--- config.mk ---
export PLATFORM = asap7
export DESIGN_NAME = alu_share_ctrl
export DESIGN_NICKNAME = d
export VERILOG_FILES = /design/src/rtl/alu_share_ctrl.sv
export SDC_FILE = /design/constraint.sdc
export NUM_CORES = 1
export LEC_CHECK = 0
export BUFFER_PORTS_ARGS = -buffer_cell BUFx4_ASAP7_75t_R
export CORE_MARGIN = 3
export CORE_UTILIZATION = 44
export CORNER = TC
export DETAILED_ROUTE_END_ITERATION = 10
export GPL_ROUTABILITY_DRIVEN = 0
export PLACE_DENSITY = 0.78
export SETUP_SLACK_MARGIN = 2.0
export SYNTH_ARGS = -nofsm -noshare
export SYNTH_HDL_FRONTEND = slang
export SYNTH_SLANG_ARGS = --single-unit
--- constraint.sdc ---
# times in ps, capacitances in fF
create_clock -name clk -period 203 [get_ports clk]
set_input_delay 20.3 -clock clk [delete_from_list [all_inputs] [get_ports clk]]
set_output_delay 20.3 -clock clk [all_outputs]
set_load 5 [all_outputs]
--- src/rtl/alu_share_ctrl.sv ---
// alu_share_ctrl: round-robin sharing of one combinational 8-bit ALU between two
// valid/ready requesters, with operand/result registers and a divide-by-zero trap.
module alu_share_ctrl #(
    parameter logic       RR_INIT     = 1'b0,
    parameter logic [7:0] DIV0_RESULT = 8'hFF
) (
    input  logic       clk,
    input  logic       rst_n,
    input  logic       req0_valid,
    output logic       req0_ready,
    input  logic [7:0] req0_a,
    input  logic [7:0] req0_b,
    input  logic [3:0] req0_op,
    input  logic       req1_valid,
    output logic       req1_ready,
    input  logic [7:0] req1_a,
    input  logic [7:0] req1_b,
    input  logic [3:0] req1_op,
    output logic       rsp0_valid,
    input  logic       rsp0_ready,
    output logic [7:0] rsp0_data,
    output logic       rsp0_carry,
    output logic       rsp0_err,
    output logic       rsp1_valid,
    input  logic       rsp1_ready,
    output logic [7:0] rsp1_data,
    output logic       rsp1_carry,
    output logic       rsp1_err,
    output logic [7:0] alu_a,
    output logic [7:0] alu_b,
    output logic [3:0] alu_sel,
    input  logic [7:0] alu_out,
    input  logic       alu_carry,
    output logic       busy
);
    typedef enum logic [1:0] {IDLE, EXEC, RESP} state_t;

    state_t     state_q, state_d;
    logic       ptr_q, ptr_d, owner_q, owner_d;
    logic [7:0] a_q, a_d, b_q, b_d, data_q, data_d;
    logic [3:0] op_q, op_d;
    logic       carry_q, carry_d, err_q, err_d;
    logic       grant, div0;

    always_ff @(posedge clk or negedge rst_n) begin
        if (!rst_n) begin
            state_q <= IDLE;
            ptr_q   <= RR_INIT;
            owner_q <= 1'b0;
            a_q     <= '0;
            b_q     <= '0;
            op_q    <= '0;
            data_q  <= '0;
            carry_q <= 1'b0;
            err_q   <= 1'b0;
        end else begin
            state_q <= state_d;
            ptr_q   <= ptr_d;
            owner_q <= owner_d;
            a_q     <= a_d;
            b_q     <= b_d;
            op_q    <= op_d;
            data_q  <= data_d;
            carry_q <= carry_d;
            err_q   <= err_d;
        end
    end

    always_comb begin
        grant      = (req0_valid && req1_valid) ? ptr_q : req1_valid;
        req0_ready = (state_q == IDLE) && req0_valid && !grant;
        req1_ready = (state_q == IDLE) && req1_valid && grant;
        div0       = (op_q == 4'b0011) && (b_q == 8'd0);
        state_d    = state_q;
        ptr_d      = ptr_q;
        owner_d    = owner_q;
        a_d        = a_q;
        b_d        = b_q;
        op_d       = op_q;
        data_d     = data_q;
        carry_d    = carry_q;
        err_d      = err_q;
        case (state_q)
            IDLE: if (req0_ready || req1_ready) begin
                state_d = EXEC;
                owner_d = grant;
                a_d     = grant ? req1_a : req0_a;
                b_d     = grant ? req1_b : req0_b;
                op_d    = grant ? req1_op : req0_op;
            end
            EXEC: begin
                state_d = RESP;
                data_d  = div0 ? DIV0_RESULT : alu_out;
                err_d   = div0;
                carry_d = (op_q == 4'b0000) ? alu_carry : 1'b0;
            end
            RESP: if (owner_q ? rsp1_ready : rsp0_ready) begin
                state_d = IDLE;
                ptr_d   = !owner_q;
            end
            default: state_d = IDLE;
        endcase
    end

    assign rsp0_valid = (state_q == RESP) && !owner_q;
    assign rsp1_valid = (state_q == RESP) && owner_q;
    assign rsp0_data  = data_q;
    assign rsp1_data  = data_q;
    assign rsp0_carry = carry_q;
    assign rsp1_carry = carry_q;
    assign rsp0_err   = err_q;
    assign rsp1_err   = err_q;
    assign alu_a      = a_q;
    assign alu_b      = b_q;
    assign alu_sel    = op_q;
    assign busy       = (state_q != IDLE);
endmodule

[Yosys cells after proc, flatten, opt, wreduce, memory -nomap -nowiden]
Index checks and enable logic that the tools add are counted.
W data, S select, Z words.
Word-level totals
  input bits: 55
  memory bits (read-only): 0
  output and inout port bits: 45
  bits in latches: 0
  register bits: 34
  word-level logic and storage cells: 42
  memory bits (writable): 0
  memories kept: 0
Cells by class
  multiply operators: 0
  multiplexer cells: 10
  shift operators: 0
  reduce and logical (&&, ||, !) cells: 18
  magnitude comparators: 0
  add/subtract/negate cells: 0
  bitwise logic cells: 0
  equality and inequality tests: 5
  divide/modulo/power cells: 0
Operators by type and width (number)
  $mux W8: 3
  $logic_and A1 B1 Y1: 8
  $logic_not A8 Y1: 1
  $pmux W2 S3: 1
  $reduce_and A2 Y1: 3
  $eq A4 B2 Y1 const B: 1
  $logic_not A4 Y1: 1
  $mux W2: 2
  $mux W4: 1
  $mux W1: 3
  $eq A2 B1 Y1 const B: 1
  $eq A2 B2 Y1 const B: 1
  $logic_not A1 Y1: 2
  $logic_not A2 Y1: 1
  $ne A2 B1 Y1 const B: 1
  $ne A2 B2 Y1 const B: 1
  $reduce_bool A2 Y1: 1
  $logic_or A1 B1 Y1: 1

[Logic depth before layout (Yosys ltp)]
  word-level depth: 7
  mapped depth: 5
  mapped depth without buffers: 4

[Least setup slack after synthesis]
Ideal clock, no wire load.
  path kind: reg-to-reg
  start: reg state_q[0]
  end: reg b_q[2] (netlist: alu_b[2])
  path buffers: 1
  path slack: -26.9 ps
  arrival time: 210.9 ps
  setup time: 19.0 ps
  stages on the path, launching flop included: 6
  path through: DFFASRHQNx1 > NAND2x2 > AO21x2 > BUFx6f > AO221x1 > OA21x2
On the way
  cells in the longest elaborated chain, start to end: 5
  elaborated cells on any way between the ends: 7
  those cells by class: 7 x reduce/logical
Ends and longest elaborated chain
  start, declared: RTL line 38  | state_t state_q, state_d;
  start signal, assigned: RTL line 57  | state_q <= state_d;
  $logic_not A2 Y1 (*): RTL line 71, 72, 83
  $logic_and A1 B1 Y1, on equally long branches (2 in a row): RTL line 71, 72
  $logic_or A1 B1 Y1: RTL line 84  | IDLE: if (req0_ready || req1_ready) begin
  $reduce_and A2 Y1 (no source line) (*)
  end signal, assigned: RTL line 51  | b_q <= '0;
  end signal, assigned: RTL line 61  | b_q <= b_d;
  end, declared: RTL line 40  | logic [7:0] a_q, a_d, b_q, b_d, data_q, data_d;
Every way passes the cells marked *; elsewhere a longest branch is shown, timed or not.
A chain may end at the register's enable or synchronous reset.

[Final worst setup path]
  start: reg state_q[0]
  end: out req0_ready
On the way
  cells in the longest elaborated chain, start to end: 3
Ends and longest elaborated chain
  $logic_not A2 Y1: RTL line 71  | req0_ready = (state_q == IDLE) && req0_valid && !grant;
  $logic_and A1 B1 Y1 (2 in a row): RTL line 71
  end, declared: RTL line 10  | output logic req0_ready,
No other way between the ends.

==> impl_metrics.py <==
metrics = {
    "finish": {
        "layout_commonest_cell": "BUFx4",
        "finalNonFillerCells": 423,
        "drive_gt1_frac": 0.624,
        "final_util": 0.769,
        "diodes": 0,
        "final_cell_mix": "86 x BUFx4, 34 x DFFASRHQNx1, 34 x TIEHIx1, 30 x AND2x2, 29 x INVx1",
        "areaGrowthSynthToFinish_pct": 64.3,
        "layout.nets": 421,
        "fillerInstances": 313,
    },
    "timing": {
        "slew_viol_final": 0,
        "hold_violations": 0,
        "worstMarginPinSlew_ps": 145,
        "fmax_mhz": 4250,
        "fin_skew_ps": 4.94,
        "rsz0062_at_grt": "yes",
        "timing.final.crit_share": 1.16,
        "finalCriticalPeriod_ps": 236,
        "layout_setup_ws_ps": -32.5,
        "setup_violations": 35,
        "relSlewSlack": 0.546,
    },
    "yosys": {
        "async_reset_ff_frac": 1.00,
        "syn_avg_cell_area_um2": 0.138,
        "synth_ff_type": "DFFASRHQNx1",
        "ys_ff_latch": 34,
        "synth_cell_types": 24,
        "synth_area_um2": 28.1,
        "yosys_warnings": 1,
        "synth_top_cell_area_share": 0.459,
        "synth_area_leaders": "DFFASRHQNx1 46%, AO221x1 10%, AND2x2 9.7%, OA21x2 7.6%, INVx1 5.1%",
        "syn_inst": 204,
        "synth_top_cell_by_area": "DFFASRHQNx1",
        "synth_seq_area_share": 0.459,
    },
    "outcome": {
        "violations": "setup timing",
        "outcome": "finished with violations",
    },
    "critical_path": {
        "arrival_ps": 215,
        "path_cells": "BUFx3 > AND3x4 > AND2x2 > BUFx6f",
        "end_kind": "primary output",
        "required_ps": 183,
        "crit_type": "flip-flop to primary output",
        "cp_max_fo": 3,
        "start_kind": "flip-flop",
        "cp_slowest_cell": "DFFASRHQNx1",
        "crit_path_max_incr_delay_ps": 73,
    },
    "global_route": {
        "grt_overflow": 0,
        "grt_max_degree": 35,
        "grtUsageTotal": 0.0545,
        "grt_first_pass_wirelength_mm": 1.33,
        "grt_pass1_vias": 2422,
    },
    "clocking": {
        "cts_buffers": 5,
        "h-tree-depth": 2,
        "cts_tree": "built",
        "cts_buffer_depth": 2,
        "cts.sinks": 34,
        "clkLatencyLatePin_ps": 53,
        "cts-root-buf": "BUFx2",
        "path_clk_slew_ps": 32,
    },
    "route": {
        "num_vias": 2465,
        "wl_per_cell_um": 2.14,
        "first_pass_iters": 4,
        "drc": 0,
        "ant_nets": 0,
        "drtIter0Drc": 120,
        "vias_per_cell": 5.83,
        "wirelength_um": 905,
    },
    "power_and_ir_drop": {
        "p_sw_uw": 666,
        "power_frac_seq": 0.233,
        "pwr-share-clk": 0.064,
        "p_sw_frac": 0.408,
        "comb_power_share": 0.703,
        "irDropWorstVdd_mv": 8.01,
        "p_total_mw": 1.63,
        "cellPowerDensity_nw_per_um2": 35300,
        "p_int_uw": 966,
        "leakagePower_nw": 39.0,
    },
    "floorplanning": {
        "core-area_um2": 60.0,
        "rows": 28,
        "die_area_um2": 196,
        "die_y_um": 14.0,
        "top_level_ports": 100,
        "die_w_um": 14.0,
        "initial_core_util": 0.468,
    },
    "placement": {
        "port-buffer-count": 99,
        "dp_hpwl_um": 732,
        "dp.cells": 393,
    },
    "worst_hold_path": {
        "min_path_type": "input port to flip-flop",
    },
    "flow_run": {
        "maxCapViolations": 0,
    },
}
per-layer routing:
layer	wire, um	GRT usage	share of wire
M2	262	0.0883	0.29
M3	369	0.0927	0.41
M4	221	0.0720	0.24
M5	52	0.0203	0.057
M6	0	0	0
M7	0	0	0
synthesized netlist by cell type, types with 2 or more instances:
library cell / instances
AND2x2: 31
AND3x1: 13
AND4x1: 3
AO21x1: 3
AO21x2: 2
AO221x1: 20
BUFx2: 17
BUFx6f: 2
DFFASRHQNx1: 34
INVx1: 33
INVx2: 4
NAND2x1: 3
OA21x2: 21
OR3x2: 8
flip-flops by register name (all words and copies together), names as in the netlist:
name and flops:
rsp0_carry 1, rsp0_data 8, rsp0_err 1, alu_a 8
alu_b 8, state_q 2, ptr_q 1, alu_sel 4
owner_q 1
power by group through the flow:
stage	sequential, mW	combinational [mW]	clock, mW
finish	0.381	1.15	0.104
global route	0.386	1.19	0.111
CTS	0.383	1.10	0.104
detailed placement	0.392	0.983	0
global placement	0.390	0.977	0
floorplan	0.393	0.650	0
path summary, 6_finish.rpt:
| kind | from | to | slack [ps] | depth (start not counted) |
|---|---|---|---|---|
| min | req0_valid | owner_q | 7 | 3 |
| min reg2reg | alu_a[6] | alu_a[6] | 70 | 2 |
| max reg2reg | state_q[0] | alu_b[4] | -22 | 6 |
| min in group asynchronous | rst_n | rsp0_data[0] | 25 | 3 |
| max in group asynchronous | rst_n | alu_a[4] | 143 | 3 |
| max | state_q[0] | req0_ready | -33 | 4 |
stage by stage:
| step | TNS [ps] | setup slack [ps] | area, um^2 | hold slack (ps) |
|---|---|---|---|---|
| floorplan | -647 | -25.6 | 29.6 | -0.863 |
| global placement | -89.2 | -10.1 | 41.7 | 38.6 |
| detailed placement | -128 | -13.7 | 41.7 | 38.8 |
| CTS | -568 | -32.5 | 45.1 | 6.21 |
| global route | -933 | -41.7 | 46.2 | 3.24 |
| finish | -720 | -32.5 | 46.2 | 7.23 |
layout make-up:
class	count	area [um^2]	share of cell area
clock buffers	6	0.437	0.00947
multi-input cells	113	12.7	0.274
clock inverters	2	0.160	0.00347
well taps	56	1.63	0.0354
tie cells	34	1.49	0.0322
inverters	37	1.76	0.0382
flip-flops and latches	34	12.9	0.279
repair buffers	141	15.1	0.328
logic make-up (layout without fill, tap and decap cells):
| kind of cell | after synthesis | in the layout | share of synthesized area |
|---|---|---|---|
| AND/OR/NAND/NOR | 62 | 64 | 0.208 |
| buffers and inverters | 58 | 186 | 0.121 |
| AO/OA/AOI/OAI | 49 | 49 | 0.210 |
| flip-flops | 34 | 34 | 0.459 |
| other | 1 | 34 | 0.00156 |
timing repair:
action	4_1_cts	5_1_grt
endpoints found under the hold margin	37	0
pin swaps	7	11
setup buffers	12	4
hold buffers	5	0
cloned	2	1
resized for setup	33	21
setup endpoints to repair	41	43
critical path, delay by kind of cell, from the launching register on:
kind / cells / cell delay [ps]
DFF: 1 / 73
buffers and inverters: 2 / 46
and+or+nand+nor: 2 / 44
(Power assumes the default switching activity.)
